===== src/rtl/serial_sub_sched.sv =====
// Round-robin sharing of one bit-serial full-subtractor cell between two requesters.
// Operands are captured at grant, subtracted LSB-first, and the result is posted with a done pulse.
module serial_sub_sched #(
  parameter int unsigned WIDTH = 4
) (
  input  logic             clk,
  input  logic             rst_n,
  input  logic             req0,
  input  logic [WIDTH-1:0] a0,
  input  logic [WIDTH-1:0] b0,
  input  logic             req1,
  input  logic [WIDTH-1:0] a1,
  input  logic [WIDTH-1:0] b1,
  output logic             gnt0,
  output logic             gnt1,
  output logic             busy,
  output logic             done,
  output logic             done_id,
  output logic [WIDTH-1:0] diff,
  output logic             bout
);

  localparam int unsigned CW = $clog2(WIDTH);

  typedef enum logic [1:0] {StIdle, StRun, StDone} state_e;

  state_e           state_q;
  logic [WIDTH-1:0] sa_q, sb_q;
  logic [WIDTH-2:0] sr_q;
  logic             br_q;
  logic [CW-1:0]    cnt_q;
  logic             last_q;

  logic             win;
  logic             d_bit;
  logic             br_nxt;
  logic [WIDTH-1:0] sr_ext;

  // Ties go to the requester that was not served last.
  always_comb begin
    win = 1'b0;
    if (req0 && req1) begin
      win = ~last_q;
    end else if (req1) begin
      win = 1'b1;
    end
  end

  always_comb begin
    d_bit  = sa_q[0] ^ sb_q[0] ^ br_q;
    br_nxt = (~sa_q[0] & sb_q[0]) | (~(sa_q[0] ^ sb_q[0]) & br_q);
    sr_ext = {d_bit, sr_q};
  end

  always_ff @(posedge clk or negedge rst_n) begin
    if (!rst_n) begin
      state_q <= StIdle;
      sa_q    <= '0;
      sb_q    <= '0;
      sr_q    <= '0;
      br_q    <= 1'b0;
      cnt_q   <= '0;
      last_q  <= 1'b1;
      gnt0    <= 1'b0;
      gnt1    <= 1'b0;
      busy    <= 1'b0;
      done    <= 1'b0;
      done_id <= 1'b0;
      diff    <= '0;
      bout    <= 1'b0;
    end else begin
      gnt0 <= 1'b0;
      gnt1 <= 1'b0;
      done <= 1'b0;
      unique case (state_q)
        StIdle: begin
          if (req0 || req1) begin
            sa_q    <= win ? a1 : a0;
            sb_q    <= win ? b1 : b0;
            br_q    <= 1'b0;
            cnt_q   <= '0;
            last_q  <= win;
            gnt0    <= ~win;
            gnt1    <= win;
            busy    <= 1'b1;
            state_q <= StRun;
          end
        end
        StRun: begin
          sa_q  <= sa_q >> 1;
          sb_q  <= sb_q >> 1;
          sr_q  <= sr_ext[WIDTH-1:1];
          br_q  <= br_nxt;
          cnt_q <= cnt_q + CW'(1);
          if (cnt_q == CW'(WIDTH - 1)) begin
            diff    <= sr_ext;
            bout    <= br_nxt;
            done_id <= last_q;
            done    <= 1'b1;
            state_q <= StDone;
          end
        end
        StDone: begin
          busy    <= 1'b0;
          state_q <= StIdle;
        end
        default: state_q <= StIdle;
      endcase
    end
  end

endmodule


===== config.mk =====
export PLATFORM = ihp-sg13g2
export DESIGN_NAME = serial_sub_sched
export DESIGN_NICKNAME = d
export VERILOG_FILES = /design/src/rtl/serial_sub_sched.sv
export SDC_FILE = /design/constraint.sdc
export NUM_CORES = 1
export LEC_CHECK = 0
export CAP_MARGIN = 25
export CORE_MARGIN = 30
export CORE_UTILIZATION = 35
export CTS_CLUSTER_SIZE = 6
export DETAILED_ROUTE_END_ITERATION = 6
export DONT_BUFFER_PORTS = 1
export PLACE_DENSITY = 0.63
export SLEW_MARGIN = 10
export SYNTH_ARGS = -nofsm -noshare
export SYNTH_HDL_FRONTEND = slang
export SYNTH_SLANG_ARGS = --single-unit

===== constraint.sdc =====
create_clock -name clk -period 0.9 [get_ports clk]
set_input_delay 0.045 -clock clk [delete_from_list [all_inputs] [get_ports clk]]
set_output_delay 0.045 -clock clk [all_outputs]
set_load 0.1 [all_outputs]

; ---- Word-level counts from Yosys, hierarchy flattened
; Cells that the tools add are included.
[word_totals]
word_cells = 62
rom_bits = 0
regBits = 27
latch_bits = 0
mem_bits_rw = 0
memories = 0
[classes]
div_mod_pow = 0
shift = 0
bitwise = 9
multipliers = 0
reduce_logical = 10
addsub = 1
n_eq_ne = 5
mux = 23
n_lt_le_gt_ge = 0
[ops]
columns = cell, n
row1 = two-way mux 4 bit, 4
row2 = one-hot mux 4 bit (2 select lines), 2
row3 = two-way mux 1 bit, 10
row4 = AND reduction 2 bit, 5
row5 = one-hot mux 2 bit (2 select lines), 2
row6 = two-way mux 2 bit, 3
row7 = "== test 2 bit, second input constant", 2
row8 = "!= test 2 bit, second input constant", 2
row9 = inverter 1 bit, 4
row10 = one-hot mux 1 bit (2 select lines), 2
row11 = nonzero test 2 bit, 2
row12 = "adder 2 x 1 -> 2 bit, second input constant", 1
row13 = AND 1 bit, 2
row14 = "== test 2 x 1 -> 1 bit, second input constant", 1
row15 = logical NOT 2 bit, 1
row16 = XOR 1 bit, 2
row17 = logical AND 1 bit, 1
row18 = logical OR 1 bit, 1
row19 = OR 1 bit, 1

; ---- Longest topological paths before layout
; Gate-level depths: netlist of run 1.
[logic_depth]
word_depth = 5
ltp_mapped = 5
ltp_nobuf = 4

; ---- Least setup slack after synthesis of run 1
; Ideal clock, no wire load.
[synth_timing]
kind = register -> register
startpoint = register state_q[0]
endpoint = register bout
stages_incl_launch_ff = 5
t_arrival_ns = 0.768
path_slack_ns = 0.004
path_buffers = 1
period_less_slack_ns = 0.896
cell_sequence = dfrbpq_1 -> buf_8 -> nand3_1 -> nor2_2 -> mux2_2
[synth_between]
elab_chain_cells = 2
[synth_lines]
columns = item, line
row1 = "start, declared", 27  ; state_e state_q;
row2 = "start signal, assigned", 57  ; state_q <= StIdle;
row3 = "start signal, assigned", 86  ; state_q <= StRun;
row4 = "start signal, assigned", 100  ; state_q <= StDone;
row5 = == test 2 x 1 -> 1 bit, 75  ; unique case (state_q)
row6 = AND reduction 2 bit (no line), n/a
row7 = "end signal, assigned", 97  ; bout <= br_nxt;
row8 = "end, declared", 20  ; output logic bout
; No other way between the ends.
; A chain may end at the register's enable or synchronous reset.

; ---- Final worst setup path of run 1
[layout_timing]
startpoint = register last_q
endpoint = register sb_q[1]
[layout_between]
elab_chain_cells = 5
[layout_lines]
columns = item, line
row1 = "start, declared", 32  ; logic last_q;
row2 = "start signal, assigned", 82  ; last_q <= win;
row3 = inverter 1 bit, 43  ; win = ~last_q;
row4 = two-way mux 1 bit, 42  ; if (req0 && req1) begin
row5 = two-way mux 4 bit, 79  ; sb_q <= win ? b1 : b0;
row6 = two-way mux 4 bit, 77  ; if (req0 || req1) begin
row7 = one-hot mux 4 bit (2 select lines), 75
row8 = "end signal, assigned", 79
row9 = "end signal, assigned", 91  ; sb_q <= sb_q >> 1;
row10 = "end, declared", 28  ; logic [WIDTH-1:0] sa_q, sb_q;
; No other way between the ends. The select of a mux whose other input is x is not followed.

==> flow_metrics.env, run 1 <==
export IMPL_wl_metal3_um=2080
export IMPL_highest_layer="Metal4"
export IMPL_clkPwrFrac_pct=8.5
export IMPL_synth_area_top_cells="dfrbpq_1 (58%), mux2_1 (6.4%), nor2_1 (4.8%), mux2_2 (4.4%), a221oi_1 (3.8%)"
export IMPL_switching_share_pct=32.6
export IMPL_synth_common_cells="dfrbpq_1 (27), nor2_1 (15), mux2_1 (8), nand2_1 (7)"
export IMPL_finalSetupTns_ps=0
export IMPL_fin_crit_sh_pct=96.8
export IMPL_ys_seq_area_share_pct=58.3
export IMPL_worstHoldPathType="in -> async"
export IMPL_synth_cells=109
export IMPL_tightest_slew_ps=219
export IMPL_cts_buffers=5
export IMPL_grt_pass1_wl_um=6210
export IMPL_synth_top_area_share_pct=58.3
export IMPL_antenna_found_initial=0
export IMPL_overflow=0
export IMPL_slew_headroom_pct=91.3
export IMPL_reg2reg_from="last_q$_DFFE_PN1P_"
export IMPL_power_frac_comb_pct=41.3
export IMPL_cp_required_ps=950
export IMPL_drive_above_1_share_pct=25.3
export IMPL_cts_max_path_buffers=2
export IMPL_critPathArrivalTime_ps=920
export IMPL_diodes=0
export IMPL_r2r_cells=5
export IMPL_areaGrowthSynthToFinish_pct=17.6
export IMPL_hold_viol=27
export IMPL_synth_ff_latch_count=27
export IMPL_seq_power_share_pct=50.2
export IMPL_die_w_um=141
export IMPL_io_buffers=0
export IMPL_crit_path_end_kind="flop"
export IMPL_grt_use_total_pct=2.94
export IMPL_htreeDepth=2
export IMPL_startpoint="last_q$_DFFE_PN1P_"
export IMPL_p_int_w=0.00360
export IMPL_firstDrtPassIters=4
export IMPL_cp_max_fo=3
export IMPL_vias_per_cell=6.02
export IMPL_yosys_most_used_dff="dfrbpq_1"
export IMPL_start_util_pct=35.7
export IMPL_wl_metal2_um=2100
export IMPL_ant_nets=0
export IMPL_startpoint_type="flop"
export IMPL_nNetsFinal=167
export IMPL_regToRegSetupSlack_ps=30
export IMPL_netlist_area_um2=2270
export IMPL_drc=0
export IMPL_ioPinCount=30
export IMPL_die_height_um=141
export IMPL_critPathKind="reg -> reg"
export IMPL_num_tap_cells=0
export IMPL_post_synth_top_count_cell="dfrbpq_1"
export IMPL_r2r_end="sb_q[1]$_DFFE_PN0P_"
export IMPL_cts_tree="built"
export IMPL_core_um2=6360
export IMPL_yosysUniqueCellTypes=24
export IMPL_utilization_pct=41.9
export IMPL_gp_congestion=0.545
export IMPL_finalSetupViolations=0
export IMPL_status="finished with violations"
export IMPL_holdWs_ps=-57.8
export IMPL_p_leak_nw=246
export IMPL_path_clk_slew_ps=50
export IMPL_ctsRootBufferMaster="buf_4"
export IMPL_hpwl_um=3240
export IMPL_drt_total_wl_um=4240
export IMPL_dieArea_um2=19700
export IMPL_drv_fanout=0
export IMPL_clkSinkCount=27
export IMPL_synth_nets=129
export IMPL_grt_pass1_vias=914
export IMPL_wl_metal4_um=47
export IMPL_violations="negative hold slack"
export IMPL_min_period_ps=871
export IMPL_switchingPower_w=0.00174
export IMPL_fmax_ghz=1.15
export IMPL_drt_iter0_markers=27
export IMPL_vias=879
export IMPL_post_synth_top_area_cell="dfrbpq_1"
export IMPL_final_max_slew_violation_count=0
export IMPL_fp_row_count=21
export IMPL_wl_per_cell_um=29.0
export IMPL_vdd_drop_max_mv=13.5
export IMPL_clk_latency_ps=200
export IMPL_yosys_warnings=1
export IMPL_power_density_nw_per_um2=2000
export IMPL_syn_area_per_cell_um2=20.8
export IMPL_finalClockSkew_ps=7.12
export IMPL_drv_cap=0
export IMPL_grt_max_degree=28
## layout make-up
type                            instances  area [um2]
Fill cell                             388        3690
Sequential cell                        27        1320
Multi-Input combinational cell         76         867
Timing Repair Buffer                   35         388
Clock buffer                            5        72.6
Inverter                                2        10.9
Clock inverter                          1        5.44
## cells in the final DEF, fill, tap and decap left out, types with 2 or more instances in the layout
cell type	count
buf_4	5
a21oi_1	6
nand2_1	7
a21o_1	3
nor3_1	2
buf_8	4
nor2_2	3
and2_1	4
xnor2_1	2
mux2_2	5
mux2_1	8
nor2b_1	6
buf_1	13
nor2b_2	2
inv_1	3
dlygate4sd3_1	5
a221oi_1	6
nor2_1	14
buf_2	13
dfrbpq_1	26
## logic make-up (layout without fill, tap and decap cells)
kind of cell / count (synthesis) / in the layout / synth area share (%)
compound gates: 18 / 18 / 9.43
xor+xnor: 2 / 2 / 1.28
buf+inv: 6 / 43 / 4.00
flops: 27 / 27 / 58.3
mux: 13 / 13 / 10.8
simple gates: 43 / 43 / 16.2
## how the worst max path moves through the flow
stage / end / slack, ps
floorplan: bout$_DFFE_PN0P_ / 4
global placement: sr_q[0]$_DFFE_PN0P_ / 30
detailed placement: bout$_DFFE_PN0P_ / -7
CTS: last_q$_DFFE_PN1P_ / 7
global route: sb_q[1]$_DFFE_PN0P_ / -20
finish: sb_q[1]$_DFFE_PN0P_ / 30
## registers in the layout, summed over array words and instances (netlist names)
signal and flops:
cnt_q 2, diff 4, gnt0 1, sa_q 4, done 1, sb_q 4
gnt1 1, state_q 2, done_id 1, sr_q 3, br_q 1, busy 1
bout 1, last_q 1
## what timing repair did
item | CTS | global route
endpoints found under the hold margin | 30 | 29
gates resized for setup | 3 | 5
pin swaps | 1 | 2
setup buffers | 1 | 5
hold buffers | 3 | 2
endpoints found under the setup margin | 11 | 8
## power groups by stage
| stage | registers, W | logic, W | clock network, W |
|---|---|---|---|
| final | 0.00268 | 0.00220 | 0.000452 |
| after global routing | 0.00273 | 0.00234 | 0.000504 |
| after detailed placement | 0.00269 | 0.00209 | 0 |
| after CTS | 0.00268 | 0.00216 | 0.000466 |
| after floorplan | 0.00332 | 0.00101 | 0 |
| after global placement | 0.00267 | 0.00206 | 0 |
## metal layers
layer | vias up | track usage, %
Metal5 | - | 0
Metal4 | 0 | 0
Metal3 | 9 | 5.35
Metal2 | 396 | 6.49
Metal1 | 474 | -
## critical path: stages (launching register included)
cell	delay, ps
dfrbpq_1	190
nor2b_2	60
nand2b_2	110
buf_1	90
a21oi_1	90
a221oi_1	180
## through the flow
step | area [um2] | hold slack, ps | power, W | worst slack (ps) | std cells
finish | 2670 | -57.8 | 0.00533 | 28.5 | 146
global route | 2670 | -62.3 | 0.00557 | -21.3 | 146
CTS | 2580 | -47.4 | 0.00530 | 7.16 | 140
detailed placement | 2430 | 159 | 0.00479 | -7.02 | 130
global placement | 2430 | 158 | 0.00473 | 30.4 | 130
floorplan | 2270 | 142 | 0.00433 | 4.43 | 109
Power figures use the tool's default switching activity.
==> run 2, diff against run 1 <==
--- a/config.mk
+++ b/config.mk
@@ -6,7 +6,7 @@
 export NUM_CORES = 1
 export LEC_CHECK = 0
 export CAP_MARGIN = 25
-export CORE_MARGIN = 30
+export CORE_MARGIN = 22
 export CORE_UTILIZATION = 35
 export CTS_CLUSTER_SIZE = 6
 export DETAILED_ROUTE_END_ITERATION = 6
==> flow_metrics.env, run 2 (same netlist as run 1, synthesis figures left out) <==
export IMPL_clkSinkCount=27
export IMPL_drv_cap=0
export IMPL_status="finished with violations"
export IMPL_total_power_w=0.00530
export IMPL_vias_per_cell=6.05
export IMPL_final_common_cell="dfrbpq_1"
export IMPL_cts_max_path_buffers=2
export IMPL_io_buffers=0
export IMPL_min_period_ps=863
export IMPL_cp_required_ps=980
export IMPL_post_place_cells=131
export IMPL_cts_buffers=5
export IMPL_power_density_nw_per_um2=2040
export IMPL_final_max_slew_violation_count=0
export IMPL_slew_headroom_pct=91.4
export IMPL_slowest_stage="dfrbpq_1"
export IMPL_ctsRootBufferMaster="buf_4"
export IMPL_rsz0062_at_grt="true"
export IMPL_worstHoldPathType="in -> async"
export IMPL_fmax_ghz=1.16
export IMPL_hold_buffers=2
export IMPL_hpwl_um=3140
export IMPL_dieArea_um2=15500
export IMPL_diodes=0
export IMPL_finalNonFillerCells=143
export IMPL_clk_latency_ps=200
export IMPL_cp_max_fo=6
export IMPL_startpoint_type="flop"
export IMPL_start_util_pct=35.7
export IMPL_drv_fanout=0
export IMPL_gp_congestion=0.566
export IMPL_drt_iter0_markers=60
export IMPL_num_tap_cells=0
export IMPL_grt_use_total_pct=3.76
export IMPL_cts_tree="built"
export IMPL_grt_max_degree=28
export IMPL_dpl_cell_area_um2=2420
export IMPL_most_common_layout_cells="dfrbpq_1 (26), buf_2 (18), nor2_1 (15)"
export IMPL_holdWs_ps=-58.0
export IMPL_hold_viol=27
export IMPL_grt_pass1_wl_um=6350
export IMPL_die_w_um=125
export IMPL_grt_pass1_vias=940
export IMPL_fin_crit_sh_pct=95.8
export IMPL_htreeDepth=2
export IMPL_fp_row_count=21
export IMPL_vdd_drop_max_mv=15.3
export IMPL_p_leak_nw=248
export IMPL_crit_path_end_kind="flop"
export IMPL_die_height_um=125
export IMPL_areaGrowthSynthToFinish_pct=14.5
export IMPL_drive_above_1_share_pct=28.0
export IMPL_finalSetupViolations=0
export IMPL_cp_cell_sequence="nor2b_2, nand2b_2, buf_4, mux2_1, a21o_1"
export IMPL_finalSetupTns_ps=0
export IMPL_path_clk_slew_ps=50
export IMPL_finalClockSkew_ps=6.17
export IMPL_core_um2=6360
export IMPL_antenna_found_initial=0
export IMPL_firstDrtPassIters=4
export IMPL_setup_ws_ps=37.4
export IMPL_pre_cts_ws_ps=8.61
export IMPL_slowest_delay_ps=200
export IMPL_wl_metal3_um=1940
export IMPL_crit_buf_inv=1
export IMPL_violations="negative hold slack"
export IMPL_tightest_slew_ps=216
export IMPL_nNetsFinal=164
export IMPL_critPathArrivalTime_ps=950
export IMPL_fillers=399
export IMPL_drt_total_wl_um=4090
export IMPL_fin_area_um2=2600
export IMPL_vias=865
export IMPL_ant_nets=0
export IMPL_wl_metal4_um=36
export IMPL_overflow=0
export IMPL_wl_per_cell_um=28.6
export IMPL_wl_metal2_um=2110
export IMPL_reg_largest_list="diff (4), sa_q (4), sb_q (4)"
export IMPL_drc=0
export IMPL_ioPinCount=30
export IMPL_critPathKind="reg -> reg"
export IMPL_crit_family="flip-flops"
-- run 2: cell count changes in the layout (fill, tap and decap cells not counted) --
cell and delta:
buf_8 -2, buf_1 -4, dlygate4sd3_1 -3, nor2_1 +1, buf_4 +1, buf_2 +5
nor2_2 -1
-- run 2: repair_timing --
action                                 CTS  global route
setup buffers                            0             4
setup endpoints to repair                5            14
resized for setup                        3             4
pin swaps                                0             2
endpoints found under the hold margin   29            27
-- run 2: power by group --
group / internal (W) / total [W] / switching (W)
combinational: 0.000910 / 0.00219 / 0.00127
sequential: 0.00245 / 0.00266 / 0.000208
clock: 0.000209 / 0.000456 / 0.000247
-- run 2: final cells by class --
cell class / instances / area (um2) / area share [%]
clock inverter: 1 / 5.44 / 0.209
sequential: 27 / 1320 / 50.9
inverter: 2 / 10.9 / 0.419
multi-input combinational: 76 / 864 / 33.2
clock buffer: 5 / 72.6 / 2.79
timing repair buffer: 32 / 323 / 12.4
-- run 2: layer usage --
metal / vias up / share of wire [%] / GRT usage [%]
Metal4: 0 / 0.88 / 0
Metal3: 7 / 47 / 6.23
Metal5: - / 0 / 0
Metal1: 467 / - / -
Metal2: 391 / 52 / 9.18
-- run 2: final timing paths --
check	from	endpoint	slack, ps	cells after the start
worst min register to register	cnt_q[1]$_DFFE_PN0P_	cnt_q[1]$_DFFE_PN0P_	300	2
max in group asynchronous	rst_n	sr_q[0]$_DFFE_PN0P_	920	0
min in group clk	b0[1]	sb_q[1]$_DFFE_PN0P_	10	2
worst min-delay path	rst_n	sa_q[2]$_DFFE_PN0P_	-60	0
worst max-delay path	last_q$_DFFE_PN1P_	sa_q[3]$_DFFE_PN0P_	40	5
worst max register to register	last_q$_DFFE_PN1P_	sa_q[3]$_DFFE_PN0P_	40	5
-- run 2: through the flow --
stage / hold WS (ps) / util, %
finish: -58.0 / 40.9
global route: -68.8 / 40.9
CTS: -54.5 / 39.9
detailed placement: 154 / 38.0
global placement: 155 / 38.0
floorplan: 142 / -
==> run 3, diff against run 2 <==
--- a/config.mk
+++ b/config.mk
@@ -11,7 +11,7 @@
 export CTS_CLUSTER_SIZE = 6
 export DETAILED_ROUTE_END_ITERATION = 6
 export DONT_BUFFER_PORTS = 1
-export PLACE_DENSITY = 0.63
+export GPL_TIMING_DRIVEN = 0
 export SLEW_MARGIN = 10
 export SYNTH_ARGS = -nofsm -noshare
 export SYNTH_HDL_FRONTEND = slang
==> flow_metrics.env, run 3 (same netlist as run 1, synthesis figures left out) <==
export IMPL_status="finished with violations"
export IMPL_violations="negative hold slack, negative setup slack"
export IMPL_grt_max_degree=28
export IMPL_clkSinkCount=27
export IMPL_startpoint_type="flop"
export IMPL_ioPinCount=30
export IMPL_drt_total_wl_um=4240
export IMPL_drive_above_1_share_pct=23.2
export IMPL_slew_headroom_pct=82.2
export IMPL_p_int_w=0.00367
export IMPL_io_buffers=0
export IMPL_drv_cap=0
export IMPL_hold_viol=28
export IMPL_crit_path_end_kind="flop"
export IMPL_final_max_slew_violation_count=0
export IMPL_cts_buffers=5
export IMPL_final_common_cell="dfrbpq_1"
export IMPL_grt_pass1_wl_um=6410
export IMPL_pre_cts_ws_ps=-424
export IMPL_drc=0
export IMPL_setup_ws_ps=-0.561
export IMPL_diodes=0
export IMPL_fp_row_count=21
export IMPL_drt_iter0_markers=60
export IMPL_drv_fanout=0
export IMPL_fillers=396
export IMPL_grt_pass1_vias=923
export IMPL_critPathArrivalTime_ps=960
export IMPL_die_height_um=125
export IMPL_overflow=0
export IMPL_start_util_pct=35.7
export IMPL_ant_nets=0
export IMPL_die_w_um=125
export IMPL_critPathKind="reg -> reg"
export IMPL_ctsRootBufferMaster="buf_4"
export IMPL_num_tap_cells=0
export IMPL_nNetsFinal=159
export IMPL_seq_power_share_pct=62.2
export IMPL_finalClockSkew_ps=3.00
export IMPL_path_clk_slew_ps=50
export IMPL_switching_share_pct=32.7
export IMPL_worstHoldPathType="in -> async"
export IMPL_most_common_layout_cells="dfrbpq_1 (24), buf_1 (16), nor2_1 (14)"
export IMPL_finalSetupViolations=1
export IMPL_rsz0062_at_grt="true"
export IMPL_slowest_stage="dfrbpq_2"
export IMPL_reg_largest_list="diff (4), sa_q (4), sb_q (4)"
export IMPL_vdd_drop_max_mv=13.9
export IMPL_cp_cell_sequence="nor3_2, or2_2, nor2_2, buf_8, buf_16, a221oi_1"
export IMPL_hpwl_um=2850
export IMPL_fin_crit_sh_pct=100
export IMPL_cts_tree="built"
export IMPL_fmax_ghz=1.11
export IMPL_clk_latency_ps=200
export IMPL_utilization_pct=41.8
export IMPL_cts_max_path_buffers=2
export IMPL_tightest_slew_ps=446
export IMPL_cp_required_ps=960
export IMPL_min_period_ps=901
export IMPL_vias=834
export IMPL_vias_per_cell=6.04
export IMPL_p_leak_nw=247
export IMPL_areaGrowthSynthToFinish_pct=17.3
export IMPL_gp_congestion=0.563
export IMPL_holdWs_ps=-61.6
export IMPL_htreeDepth=2
export IMPL_slowest_delay_ps=210
export IMPL_clkPwrFrac_pct=8.6
export IMPL_power_density_nw_per_um2=2050
export IMPL_core_um2=6360
export IMPL_firstDrtPassIters=4
export IMPL_switchingPower_w=0.00179
export IMPL_grt_use_total_pct=3.92
export IMPL_wl_per_cell_um=30.7
export IMPL_dieArea_um2=15500
export IMPL_cp_max_fo=8
export IMPL_power_frac_comb_pct=29.2
export IMPL_antenna_found_initial=0
==> run 3: cell count changes in the layout (fill, tap and decap cells not counted), moves of 2 or more <==
| cell | delta |
|---|---|
| buf_8 | +2 |
| dfrbpq_2 | +2 |
| buf_16 | +2 |
| dfrbpq_1 | -2 |
| buf_1 | +7 |
| buf_2 | -17 |
==> run 3: through the flow <==
step	setup TNS, ps	power [W]	instance area, um2	std cells
after detailed placement	-6200	0.00463	2300	113
after CTS	-565	0.00548	2610	132
after floorplan	0	0.00433	2270	109
after global routing	-371	0.00570	2660	138
after global placement	-872	0.00455	2270	109
final	-0.561	0.00546	2660	138
==> run 3: cell type report <==
type | instances | area, um2 | area share, %
Timing Repair Buffer | 23 | 292 | 11.0
Clock buffer | 5 | 72.6 | 2.73
Inverter | 2 | 10.9 | 0.409
Buffer | 4 | 79.8 | 3.00
Clock inverter | 1 | 5.44 | 0.204
Sequential cell | 27 | 1330 | 49.9
Multi-Input combinational cell | 76 | 873 | 32.8
==> run 3: metal layers <==
layer   wire length [um]  up-vias  track usage (%)
Metal5                 0        -                0
Metal4                 0        0                0
Metal3              2160        0             6.94
Metal2              2080      378             8.97
Metal1                 -      456                -
==> run 3: final timing paths <==
kind                                   startpoint                   end  slack [ps]  cells after the start
min reg2reg                  cnt_q[1]$_DFFE_PN0P_  cnt_q[1]$_DFFE_PN0P_         290                      2
max reg2reg                state_q[0]$_DFFE_PN0P_   sa_q[2]$_DFFE_PN0P_        -0.6                      6
min in group clk                            a0[1]   sa_q[1]$_DFFE_PN0P_         -10                      2
min                                         rst_n   sb_q[3]$_DFFE_PN0P_         -60                      0
max                        state_q[0]$_DFFE_PN0P_   sa_q[2]$_DFFE_PN0P_        -0.6                      6
max in group asynchronous                   rst_n   diff[1]$_DFFE_PN0P_         930                      0
==> run 3: what timing repair did <==
action,CTS,global route
setup endpoints to repair,26,24
cloned,0,0
resized for setup,16,4
pin swaps,7,10
hold endpoints to repair,28,28
setup buffers,13,6
hold buffers,1,1
==> run 3: power by group through the flow <==
stage,Clock [W],Combinational (W),Sequential [W]
after floorplan,0,0.00101,0.00332
final,0.000467,0.00159,0.00340
after global routing,0.000519,0.00172,0.00346
after detailed placement,0,0.00121,0.00342
after CTS,0.000477,0.00159,0.00341
after global placement,0,0.00114,0.00341
==> run 3: critical path: cells and delay by family, from the launching register on <==
family	cells	cell delay, ps
compound gates	1	140
buf+inv	2	150
simple gates	3	270
flops	1	210
